<file path="src/rtl/dac_bus_writer.sv">
// Drives the dual-channel 8-bit parallel DAC: A write, B write, LDAC pulse; also clear and power-down.
// Latency: 2*(SETUP_CYC+WR_CYC+HOLD_CYC)+WR_CYC busy cycles per pair; ready returns one cycle later.
// Backpressure: sample_ready is low while a sequence or clear runs, while a clear is pending, or while pd_req is high.
module dac_bus_writer #(
    parameter int SETUP_CYC = 2,
    parameter int WR_CYC    = 3,
    parameter int HOLD_CYC  = 2
) (
    input  logic       Clk,
    input  logic       Rst,
    input  logic [7:0] sample_a,
    input  logic [7:0] sample_b,
    input  logic       sample_valid,
    output logic       sample_ready,
    input  logic       pd_req,
    input  logic       clr_req,
    output logic       busy,
    output logic [7:0] DB,
    output logic       CS,
    output logic       WR,
    output logic       AB,
    output logic       PD,
    output logic       LDAC,
    output logic       CLR
);

    generate
        if (SETUP_CYC < 1 || SETUP_CYC > 255 || WR_CYC < 1 || WR_CYC > 255 ||
            HOLD_CYC < 1 || HOLD_CYC > 255) begin : g_bad_param
            $error("dac_bus_writer: SETUP_CYC, WR_CYC and HOLD_CYC must be in 1..255");
        end
    endgenerate

    localparam logic [7:0] SETUP_LD = 8'(SETUP_CYC - 1);
    localparam logic [7:0] WR_LD    = 8'(WR_CYC - 1);
    localparam logic [7:0] HOLD_LD  = 8'(HOLD_CYC - 1);

    typedef enum logic [3:0] {
        IDLE, SET_A, STB_A, HLD_A, SET_B, STB_B, HLD_B, LOAD, CLEAR
    } state_t;

    state_t     state, state_n;
    logic [7:0] cnt, cnt_n;
    logic [7:0] b_reg, b_n;
    logic       clr_pending, clr_pend_n;
    logic [7:0] db_n;
    logic       ab_n, cs_n, wr_n, ldac_n, clr_o_n, rdy_n, busy_n;

    always_comb begin
        state_n    = state;
        cnt_n      = cnt;
        b_n        = b_reg;
        db_n       = DB;
        ab_n       = AB;
        clr_pend_n = clr_pending | clr_req;

        case (state)
            IDLE: begin
                // A clear request arriving this cycle already beats a sample offered alongside it.
                if (clr_pending | clr_req) begin
                    state_n    = CLEAR;
                    cnt_n      = WR_LD;
                    clr_pend_n = 1'b0;
                end else if (sample_valid & sample_ready & ~pd_req) begin
                    state_n = SET_A;
                    cnt_n   = SETUP_LD;
                    db_n    = sample_a;
                    ab_n    = 1'b0;
                    b_n     = sample_b;
                end
            end
            default: begin
                if (cnt != 8'd0) begin
                    cnt_n = cnt - 8'd1;
                end else begin
                    case (state)
                        SET_A: begin state_n = STB_A; cnt_n = WR_LD;   end
                        STB_A: begin state_n = HLD_A; cnt_n = HOLD_LD; end
                        HLD_A: begin
                            state_n = SET_B;
                            cnt_n   = SETUP_LD;
                            db_n    = b_reg;
                            ab_n    = 1'b1;
                        end
                        SET_B: begin state_n = STB_B; cnt_n = WR_LD;   end
                        STB_B: begin state_n = HLD_B; cnt_n = HOLD_LD; end
                        HLD_B: begin state_n = LOAD;  cnt_n = WR_LD;   end
                        default: begin state_n = IDLE; cnt_n = 8'd0;  end
                    endcase
                end
            end
        endcase

        // Pins are decoded from the next state so every output comes straight from a flop.
        cs_n    = !(state_n inside {SET_A, STB_A, HLD_A, SET_B, STB_B, HLD_B});
        wr_n    = !(state_n inside {STB_A, STB_B});
        ldac_n  = (state_n != LOAD);
        clr_o_n = (state_n != CLEAR);
        rdy_n   = (state_n == IDLE) & ~clr_pend_n & ~pd_req;
        busy_n  = (state_n != IDLE) | clr_pend_n;
    end

    always_ff @(posedge Clk or negedge Rst) begin
        if (!Rst) begin
            state        <= IDLE;
            cnt          <= 8'd0;
            b_reg        <= 8'd0;
            clr_pending  <= 1'b0;
            DB           <= 8'h00;
            AB           <= 1'b0;
            CS           <= 1'b1;
            WR           <= 1'b1;
            PD           <= 1'b1;
            LDAC         <= 1'b1;
            CLR          <= 1'b1;
            sample_ready <= 1'b0;
            busy         <= 1'b0;
        end else begin
            state        <= state_n;
            cnt          <= cnt_n;
            b_reg        <= b_n;
            clr_pending  <= clr_pend_n;
            DB           <= db_n;
            AB           <= ab_n;
            CS           <= cs_n;
            WR           <= wr_n;
            PD           <= ~pd_req;
            LDAC         <= ldac_n;
            CLR          <= clr_o_n;
            sample_ready <= rdy_n;
            busy         <= busy_n;
        end
    end

endmodule

</file>
<file path="config.mk">
export PLATFORM = asap7
export DESIGN_NAME = dac_bus_writer
export DESIGN_NICKNAME = d
export VERILOG_FILES = /design/src/rtl/dac_bus_writer.sv
export SDC_FILE = /design/constraint.sdc
export NUM_CORES = 1
export LEC_CHECK = 0
export ABC_AREA = 1
export ABC_CLOCK_PERIOD_IN_PS = 251
export BUFFER_PORTS_ARGS = -buffer_cell BUFx2_ASAP7_75t_R
export CORE_MARGIN = 1
export CORE_UTILIZATION = 50
export CORNER = TC
export CTS_BUF_LIST = BUFx16f_ASAP7_75t_R
export CTS_CLUSTER_SIZE = 16
export DETAILED_ROUTE_END_ITERATION = 10
export PLACE_DENSITY = 0.73
export SLEW_MARGIN = 30
export SYNTH_ARGS = -nofsm -noshare
export SYNTH_HDL_FRONTEND = slang
export SYNTH_SLANG_ARGS = --single-unit
</file>
<file path="constraint.sdc">
# times in ps, capacitances in fF
create_clock -name Clk -period 251 [get_ports Clk]
set_input_delay 50.2 -clock Clk [delete_from_list [all_inputs] [get_ports Clk]]
set_output_delay 50.2 -clock Clk [all_outputs]
set_load 2 [all_outputs]
</file>
# Yosys cells after proc, flatten, opt, wreduce, memory -nomap -nowiden
# Index checks and enable logic that the tools add are counted.
# op_classes
n_reduce_logical	13
bitwise	9
mux	21
eq_ne	18
add_sub_neg	1
# ops
cell	count
$mux W8	9
$eq A4 B3 Y1 const B	6
$pmux W3 S6	1
$eq A4 B2 Y1 const B	4
$mux W4	4
$eq A4 B1 Y1 const B	2
$logic_not A4 Y1	2
$reduce_bool A8 Y1	1
$sub A8 B1 Y8 const B	1
$mux W1	6
$reduce_bool A6 Y1	1
$reduce_or A3 Y1	2
$and A1 B1 Y1	4
$ne A2 B2 Y1 const B	2
$ne A4 B3 Y1 const B	1
$ne A4 B4 Y1 const B	1
$pmux W2 S2	1
$reduce_and A4 Y1	1
$reduce_bool A2 Y1	2
$reduce_bool A4 Y1	1
$ne A3 B3 Y1 const B	1
$not A1 Y1	3
$reduce_and A3 Y1	1
$logic_not A1 Y1	2
other kinds (2)	3
# word_totals
ff_bits	37
elab_cells	75

# Depth between registers and ports, before layout
# Gate-level depths: netlist (run 1).
# logic_depth
depth_word	8
mapped_depth	9

# Worst setup path before layout (run 1)
# OpenSTA, ideal clock, no wires.
# synth_timing
path_type	reg2reg
start	reg state[3]
end	reg DB[0]
t_arrival_ps	273.1
path_buffers	1
setup_ps	8.5
stages_incl_launch_ff	9
slack_ps	-30.6
required_ps	242.5
synth_period_minus_slack_ps	281.6
path_cell_list	DFFASRHQNx1 > NAND2x2 > NOR2x2 > NAND3x2 > INVx4 > NOR2x2 > BUFx6f > NOR2x1 > AO21x1
# synth_between
elab_chain_cells	3
elab_cells_between_ends	8
classes_between	eq/ne: 4; mux: 1; reduce/logical: 3
# synth_lines
item	line_no	text
start: declaration	42	state_t state, state_n;
start signal: assignment	119	state <= state_n;
$eq A4 B2 Y1 / $logic_not A4 Y1 (equally long branches)	76, 57	
$reduce_bool A2 Y1 (no source line), or another cell as far along	n/a	
$reduce_and A4 Y1 (no source line)	n/a	
end signal: assignment	123	DB <= db_n;
end: declaration	18	output logic [7:0] DB,
# Several ways; a longest one is shown, not always the timed one.
# A chain may end at the register's enable or synchronous reset.

# Final worst setup path (run 1)
# layout_timing
start	reg state[0]
end	reg WR
# layout_between
elab_chain_cells	7
elab_cells_between_ends	16
classes_between	eq/ne: 8; mux: 5; reduce/logical: 3
# layout_lines
item	line_no	text
$eq A4 B3 Y1, or another cell as far along	76	case (state)
$pmux W3 S6	76	
$mux W4	73	if (cnt != 8'd0) begin
$mux W4 *	57	case (state)
$eq A4 B2 Y1 / $eq A4 B3 Y1 (equally long branches)	96	wr_n = !(state_n inside {STB_A, STB_B});
$reduce_bool A2 Y1 *	96	
$logic_not A1 Y1 *	96	
net wr_n	47	logic ab_n, cs_n, wr_n, ldac_n, clr_o_n, rdy_n, busy_n;
end signal: assignment	126	WR <= wr_n;
end: declaration	20	output logic WR,
# The timed path passes the listed nets; every way through them passes the cells marked *.

==> results of run 1 <==
how the worst min path moves through the flow:
stage | endpoint | cells past startpoint
2_1_floorplan | CLR$_DFF_PN1_ | 0
3_3_place_gp | PD$_DFF_PN1_ | 2
3_5_place_dp | PD$_DFF_PN1_ | 2
4_1_cts | PD$_DFF_PN1_ | 2
5_1_grt | PD$_DFF_PN1_ | 2
6_report | PD$_DFF_PN1_ | 2
layout make-up:
type                       instances  share of cell area [%]
tie                               37                    3.99
tap                               54                    3.88
clock buffer                       5                    3.95
clock inverter                     3                   0.539
multi-input combinational        129                    33.9
inverter                          31                    3.74
timing repair buffer              73                    15.4
sequential                        37                    34.6
metal layers:
layer / global-route usage [%] / wire length (microns) / vias to the layer above
M4: 3.08 / 47 / 22
M1: - / - / 823
M6: 0 / 0 / 0
M5: 2.84 / 21 / 0
M7: 0 / 0 / -
M3: 14.7 / 257 / 117
M2: 15.4 / 184 / 1105
cell usage in the layout (no fill, tap or decap), types with 4 or more instances in the layout:
master and n:
AO21x1 30, AOI21x1 7, BUFx16f 5, BUFx2 37
BUFx3 31, BUFx6f 4, DFFASRHQNx1 37, INVx1 22
INVx2 9, NAND2x1 10, NAND2x2 7, NAND3x1 4
NOR2x1 33, NOR2x2 8, OA21x2 7, OAI21x1 6
TIEHIx1 37
what timing repair did:
| item | in CTS | in global routing |
|---|---|---|
| setup buffers | 4 | 2 |
| cloned | 1 | 1 |
| endpoints found under the setup margin | 15 | 28 |
| pin swaps | 8 | 6 |
| resized for setup | 6 | 7 |
critical path: cells and delay by family (launching register included):
| kind | cells | cell delay, ps |
|---|---|---|
| AND/OR/NAND/NOR | 6 | 101 |
| buffers and inverters | 2 | 46 |
| AO/OA/AOI/OAI | 1 | 14 |
| flip-flops | 1 | 73 |
Yosys cell counts:
master / count / area share (%)
DFFASRHQNx1: 37 / 48
NOR2x1: 35 / 11
AO21x1: 30 / 9.0
INVx1: 28 / 4.2
NAND2x1: 13 / 3.9
AOI21x1: 7 / 2.8
OA21x2: 7 / 2.5
OAI21x1: 6 / 2.4
NOR2x2: 5 / 2.5
NAND2x2: 4 / 2.0
NAND3x1: 4 / 2.2
AND3x1: 3 / 0.90
AND2x2: 2 / 0.60
AO22x1: 2 / 0.90
BUFx2: 2 / 0.50
INVx2: 2 / 0.40
NAND3x2: 2 / 2.0
OAI22x1: 2 / 1.0
OR3x1: 2 / 0.60
XOR2x2: 2 / 1.1
AND2x4: 1 / 0.50
BUFx6f: 1 / 0.50
INVx4: 1 / 0.30
OR2x2: 1 / 0.30
TIEHIx1: 1 / 0.15
metrics by stage:
step / area [sq um] / std cells
finish: 40.6 / 369
global route: 40.6 / 369
CTS: 39.8 / 366
detailed placement: 37.4 / 353
global placement: 37.4 / 353
floorplan: 30.7 / 236
kinds of logic (layout without fill, tap and decap cells):
group           after synthesis  after routing  share of synthesized area (%)
simple gates                 72             73                           26.1
flops                        37             37                           48.2
xor+xnor                      2              2                           1.10
compound gates               54             54                           18.6
other cells                   1             37                          0.150
buf+inv                      34            112                           5.91
power breakdown:
group          switching (W)  total [W]  internal (W)
combinational     0.00000995  0.0000149    0.00000497
clock              0.0000737   0.000215      0.000142
sequential      0.0000000619   0.000125      0.000125
==> metrics.txt, run 1 <==
post-route setup slack -3.86 ps; CP endpoint kind flip-flop; synthesis-stage register bit count 37; first-pass GRT wire length 835 microns; hold slack 22.2 ps; port bufs 36; CP required 271 ps; Boundary Pins 37; clk sink count 37; Via Count 2067; Iter 0 DRT Violations 27; Setup crit start state[0]$_DFF_PN0_; Syn Area/Cell 0.146 sq um; fin. max-slew vios 0; global-route usage over all layers 7.32%; Final GP Congestion 0.543; DIE WIDTH 9.63 microns; Final period util 102%; final-stage net count 335; GR Overflow Total 0; Clock transition at path regs 10 ps; die area 92.7 sq um; CP Cell Sequence INVx2, NAND2x1, NOR2x1, NOR2x1, NAND3x1, NAND2x1, BUFx3, NOR2x1, OAI21x1; footprint of the multi-input gates 13.8 sq um; fillers 285; leak pwr 40.5 nW; DR pass1 iterations 3; violated checks setup timing; fmax 3920 MHz; HPWL after detailed placement 387 microns; worst hold path startpoint pd_req; PwrDens 8760 nW/um^2; WL final 512 microns; outcome finished, violations left; pre-CTS WS -20.3 ps; Core Box Area 55.1 sq um; Worst-Margin Slew 139 ps; crit path to WR$_DFF_PN1_; DR vias/cell 5.60; Core Util, Final 73.6%; antenna diode count 0; hold_buf cts 0; worst skew pair latency 40 ps; Design Power 0.000356 W; die height 9.63 microns; H-Tree Level Count 2; initial core utilization 52.8%; WP data arrival 275 ps; RSZ-0062 raised after global routing yes; Critical R2R Launch state[0]$_DFF_PN0_; Antenna Nets Post-Route 0; area grow syn2layout 39.4%; Hold Vio Cnt, Final 0; post-synthesis sequential area ratio 48.2%; Syn. warnings 1; CTS root buf BUFx16f; CTS tree done; worst vdd ir 3560 uV; Most common cell on crit path NOR2x1; # rows 27; CP Launch Type flip-flop; clock skew 3.14 ps; critical path class reg2reg; DRC viols 0; layout cell share with drive strength beyond 1 38.4%; number of distinct library cells after synthesis 25; CP max FO 4; Storage cell area 14.0 sq um; CTS Buf Count 5; drt wl/cell 1.39 microns; Synth Cell Area 29.1 sq um; Syn Inst Count 200; Max Cap Viol 0; largest net degree at the start of global routing 28; Final setup viols 6; Tmin final 255 ps; Slew HR 56.4%; reg2reg path depth 9; number of global-route vias before repair 1983; worst reg-to-reg setup slack -4 ps; CP max-delay cell DFFASRHQNx1; worst-case clock buffer depth 2; Worst path max stage delay 73 ps; hold crit path type in2reg; setup TNS -11.1 ps; r2r endpoint WR$_DFF_PN1_
Note: power is estimated with default switching activity, not from simulation.
==> run 2, diff against run 1 <==
--- a/config.mk
+++ b/config.mk
@@ -11,7 +11,7 @@
 export CORE_MARGIN = 1
 export CORE_UTILIZATION = 50
 export CORNER = TC
-export CTS_BUF_LIST = BUFx16f_ASAP7_75t_R
+export CTS_BUF_LIST = BUFx4_ASAP7_75t_R
 export CTS_CLUSTER_SIZE = 16
 export DETAILED_ROUTE_END_ITERATION = 10
 export PLACE_DENSITY = 0.73
==> run 2 against run 1 <==
The run still ends with setup timing unresolved. Die area did not move. Utilization fell by 1.2 points. Global-route usage barely moved. Register-to-register slack got worse by 2 ps. Final area fell by 1.7%. First-iteration DRC count fell by 33%. Count of clock-buffer cells in the layout did not move. Non-clock buffer count rose by 5. Wire length fell by 0.20%. Setup slack got worse by 2.1 ps. Worst hold slack got worse by 11 ps. Largest cell class unchanged. Largest power group is now sequential cells.
==> metrics.txt, run 2 (synthesized netlist as in run 1, its figures left out) <==
outcome finished, violations left; violated checks setup timing; WL final 511 microns; DR vias/cell 5.54; port bufs 36; Critical R2R Launch state[0]$_DFF_PN0_; DR pass1 iterations 3; global routing's busiest layer M2; worst-case clock buffer depth 2; area grow syn2layout 37.1%; GR Overflow Total 0; layout cell share with drive strength beyond 1 38.8%; worst reg-to-reg setup slack -6 ps; CP required 289 ps; Clock transition at path regs 24 ps; CP max-delay cell DFFASRHQNx1; HPWL after detailed placement 387 microns; Worst path max stage delay 69 ps; first-pass GRT wire length 837 microns; Tmin final 257 ps; post-route setup slack -5.95 ps; CP Launch Type flip-flop; worst hold path startpoint sample_b[5]; CTS tree done; r2r endpoint DB[0]$_DFFE_PN0P_; Hold Vio Cnt, Final 0; number of global-route vias before repair 1972; DRC viols 0; Hold Crit Depth 2; Final setup viols 12; # rows 27; drt wl/cell 1.37 microns; Placed Cells 353; critical path class reg2reg; M3 Resource Use GR 14.8%; CTS root buf BUFx4; Core Util, Final 72.4%; worst skew pair latency 55 ps; clk sink count 37; most frequent cells in the layout BUFx2 (38), DFFASRHQNx1 (37), TIEHIx1 (37), NOR2x1 (34), BUFx3 (34); PwrDens 5980 nW/um^2; WP data arrival 295 ps; reg2reg path depth 7; Worst-Margin Slew 124 ps; antenna diode count 0; largest net degree at the start of global routing 28; die area 92.7 sq um; H-Tree Level Count 2; fin. max-slew vios 0; CP Cell Sequence BUFx3, NAND2x2, NOR2x2, NAND3x2, INVx4, NOR2x1, AO21x1; clock skew 3.79 ps; commonest non-fill, non-tap cell in the layout BUFx2; die height 9.63 microns; WHS Endpoint b_reg[5]$_DFFE_PN0P_; CP endpoint kind flip-flop; pre-CTS WS -20.3 ps; Antenna Nets Post-Route 0; CP max FO 8; DIE WIDTH 9.63 microns; Slew HR 61.2%; RSZ-0062 raised after global routing yes; worst vdd ir 2040 uV; global-route usage over all layers 7.29%; Iter 0 DRT Violations 18; Final GP Congestion 0.543; Via Count 2071; fmax 3890 MHz; Core Box Area 55.1 sq um; initial core utilization 52.8%; Boundary Pins 37; final-stage net count 340; Max Cap Viol 0; M2 usage 15.4%; Finished Layout Cells 374; CTS Buf Count 5; hold crit path type in2reg; Design Power 0.000238 W; GRT M4 Usage 2.40%; Final period util 102%; leak pwr 39.4 nW
## run 2: cell type report
type | count | area, sq um
fillers | 292 | 15.2
flip-flops and latches | 37 | 14.0
multi-input cells | 129 | 13.7
repair buffers | 78 | 6.74
tie cells | 37 | 1.62
well taps | 54 | 1.57
inverters | 31 | 1.50
clock buffers | 5 | 0.510
clock inverters | 3 | 0.219
## run 2: worst max-delay path by stage
stage                  startpoint                 to  cells after the start
4_1_cts        cnt[0]$_DFFE_PN0P_     busy$_DFF_PN0_                      6
3_3_place_gp   state[0]$_DFF_PN0_  DB[2]$_DFFE_PN0P_                      7
3_5_place_dp   state[1]$_DFF_PN0_  DB[0]$_DFFE_PN0P_                      8
2_1_floorplan  state[3]$_DFF_PN0_  DB[0]$_DFFE_PN0P_                      8
5_1_grt        state[0]$_DFF_PN0_  DB[0]$_DFFE_PN0P_                      9
6_report       state[0]$_DFF_PN0_  DB[0]$_DFFE_PN0P_                      7
## run 2: report_power, final
part	switching (W)	internal, W
clock network	0.0000593	0.0000406
registers	0.0000000619	0.000123
logic	0.00000992	0.00000516
## run 2: repair_timing
item | CTS | global route
hold buffers | 0 | 1
gates resized for setup | 6 | 6
hold endpoints to repair | 0 | 1
pin swaps | 5 | 8
cloned | 2 | 0
setup buffers | 6 | 4
endpoints found under the setup margin | 16 | 29
## run 2: per-layer routing
layer / share of wire [%] / routed length [microns]
M2: 37 / 188
M3: 49 / 251
M4: 9.0 / 46
M5: 4.9 / 25
M7: 0 / 0
M6: 0 / 0
## run 2: worst max-delay path: cells and delay by family (launching register included)
kind / cells / cell delay [ps]
simple gates: 4 / 96
buf+inv: 2 / 45
compound gates: 1 / 27
flops: 1 / 69
## run 2: per-stage QoR
step | hold WS (ps) | TNS (ps) | instance area, sq um
floorplan | 23.5 | -382 | 30.7
global placement | 63.6 | -129 | 37.4
detailed placement | 65.2 | -191 | 37.4
CTS | 2.42 | -9.58 | 39.0
global route | 9.96 | -199 | 39.9
finish | 11.5 | -42.4 | 39.9
==> run 3, diff against run 2 <==
--- a/config.mk
+++ b/config.mk
@@ -9,12 +9,12 @@
 export ABC_CLOCK_PERIOD_IN_PS = 251
 export BUFFER_PORTS_ARGS = -buffer_cell BUFx2_ASAP7_75t_R
 export CORE_MARGIN = 1
-export CORE_UTILIZATION = 50
+export CORE_UTILIZATION = 53
 export CORNER = TC
 export CTS_BUF_LIST = BUFx4_ASAP7_75t_R
 export CTS_CLUSTER_SIZE = 16
 export DETAILED_ROUTE_END_ITERATION = 10
-export PLACE_DENSITY = 0.73
+export PLACE_DENSITY = 0.77
 export SLEW_MARGIN = 30
 export SYNTH_ARGS = -nofsm -noshare
 export SYNTH_HDL_FRONTEND = slang
==> run 3 against run 2 <==
The flow still finishes with violations (setup timing). Via count rose by 1.4%. Highest routed layer unchanged. Wire length rose by 4.1%. Maximum frequency fell by 0.84%. Sequential power barely moved. Critical endpoint is now CS$_DFF_PN1_. Die area fell by 4.5%. Largest power group unchanged.
==> metrics.txt, run 3 (synthesized netlist as in run 1, its figures left out) <==
fillers 258; DRC viols 0; H-Tree Level Count 2; most frequent cells in the layout BUFx2 (38), DFFASRHQNx1 (37), TIEHIx1 (37), BUFx3 (31), AO21x1 (30); leak pwr 40.4 nW; initial core utilization 54.4%; net switching power 0.0000715 W; hold slack 4.60 ps; worst skew pair latency 57 ps; Iter 0 DRT Violations 52; fmax 3860 MHz; Via Count 2099; PwrDens 5960 nW/um^2; worst vdd ir 1730 uV; Boundary Pins 37; CP Cell Sequence INVx1, NAND2x1, BUFx3, NAND3x1, AOI21x1, AOI21x1, AOI21x1, NAND2x1; CP max FO 4; CTS root buf BUFx4; hold crit path type in2async; WL final 532 microns; Sequential Power Share 51.3%; DIE WIDTH 9.41 microns; GR Overflow Total 0; Clock power frac 42.5%; Core Box Area 53.5 sq um; clock skew 4.74 ps; drt wl/cell 1.42 microns; Worst path max stage delay 78 ps; CP max-delay cell DFFASRHQNx1; CTS tree done; internal power contribution 0.000169 W; layout cell share with drive strength beyond 1 40.3%; Clock transition at path regs 26 ps; Antenna Nets Post-Route 0; Tmin final 259 ps; # rows 27; violated checks setup timing; DR vias/cell 5.61; WP data arrival 298 ps; Slew HR 66.3%; RSZ-0062 raised after global routing yes; Hold Vio Cnt, Final 0; worst reg-to-reg setup slack -8 ps; combinational share of power 6.3%; post-route setup slack -8.12 ps; commonest non-fill, non-tap cell in the layout BUFx2; outcome finished, violations left; Final GP Congestion 0.531; worst-case clock buffer depth 2; final-stage net count 340; first-pass GRT wire length 910 microns; fin. max-slew vios 0; CP Launch Type flip-flop; CP endpoint kind flip-flop; port bufs 36; number of global-route vias before repair 2139; die area 88.5 sq um; global-route usage over all layers 7.98%; CP required 289 ps; DR pass1 iterations 3; HPWL after detailed placement 409 microns; Core Util, Final 75.4%; Switching Fraction 29.7%; Final period util 103%; Final setup viols 14; largest net degree at the start of global routing 24; area grow syn2layout 38.7%; Worst-Margin Slew 108 ps; Most common cell on crit path AOI21x1; critical path class reg2reg; Design Power 0.000241 W; die height 9.41 microns; Max Cap Viol 0; antenna diode count 0; CTS Buf Count 5; pre-CTS WS -8.93 ps; reg2reg path depth 8; clk sink count 37
run 3: cell types whose count changed in the layout (fill, tap and decap cells not counted):
| cell | previous run | this run |
|---|---|---|
| NOR2x1 | 34 | 27 |
| NOR2x2 | 7 | 14 |
| BUFx3 | 34 | 31 |
| INVx1 | 23 | 25 |
| BUFx4 | 5 | 6 |
| BUFx4f | 0 | 1 |
| BUFx6f | 5 | 6 |
| INVx2 | 8 | 7 |
| INVx3 | 1 | 0 |
| INVx4 | 2 | 1 |
| INVx5 | 0 | 1 |
run 3: timing repair:
| action | in CTS | in global routing |
|---|---|---|
| endpoints found under the hold margin | 0 | 1 |
| setup endpoints to repair | 15 | 29 |
| gates cloned | 2 | 2 |
| gates resized for setup | 4 | 16 |
| hold buffers | 0 | 1 |
| pin swaps | 6 | 11 |
| setup buffers | 4 | 3 |
run 3: layout make-up:
class	count	area, sq um	share of cell area (%)
Multi-Input combinational cell	129	14.1	35.0
Inverter	31	1.47	3.65
Clock buffer	5	0.510	1.26
Tie cell	37	1.62	4.01
Timing Repair Buffer	78	6.84	16.9
Tap cell	54	1.57	3.90
Clock inverter	3	0.219	0.542
Sequential cell	37	14.0	34.7
run 3: per-layer routing:
metal,routed length (microns),vias up,global-route usage (%)
M1,-,833,-
M2,193,1150,16.8
M3,277,92,16.6
M4,44,24,2.61
M5,17,0,2.82
M6,0,0,0
M7,0,-,0
run 3: power groups by stage:
| stage | Clock (W) | Combinational, W | Sequential (W) |
|---|---|---|---|
| 5_1_grt | 0.000108 | 0.0000162 | 0.000123 |
| 3_3_place_gp | 0 | 0.0000146 | 0.000127 |
| 2_1_floorplan | 0 | 0.00000414 | 0.000127 |
| 3_5_place_dp | 0 | 0.0000146 | 0.000127 |
| 6_report | 0.000102 | 0.0000151 | 0.000123 |
| 4_1_cts | 0.000102 | 0.0000146 | 0.000123 |
run 3: through the flow:
step | TNS (ps) | cell area, sq um | instances
6_report | -79.0 | 40.4 | 374
5_1_grt | -266 | 40.4 | 374
4_1_cts | -29.0 | 39.0 | 368
3_5_place_dp | -92.4 | 37.6 | 354
3_3_place_gp | -41.8 | 37.6 | 354
2_1_floorplan | -382 | 30.7 | 236
run 3: path summary, 6_finish.rpt:
kind	startpoint	end
max	state[1]$_DFF_PN0_	CS$_DFF_PN1_
min	Rst	cnt[4]$_DFFE_PN0P_
max reg2reg	state[1]$_DFF_PN0_	CS$_DFF_PN1_
min reg2reg	DB[5]$_DFFE_PN0P_	DB[5]$_DFFE_PN0P_
max in group asynchronous	Rst	DB[5]$_DFFE_PN0P_
min in group Clk	sample_b[7]	b_reg[7]$_DFFE_PN0P_
run 3: worst max-delay path: cells and delay by family, from the launching register on:
family | cells | cell delay (ps)
flops | 1 | 78
compound gates | 3 | 70
simple gates | 3 | 45
buf+inv | 2 | 47
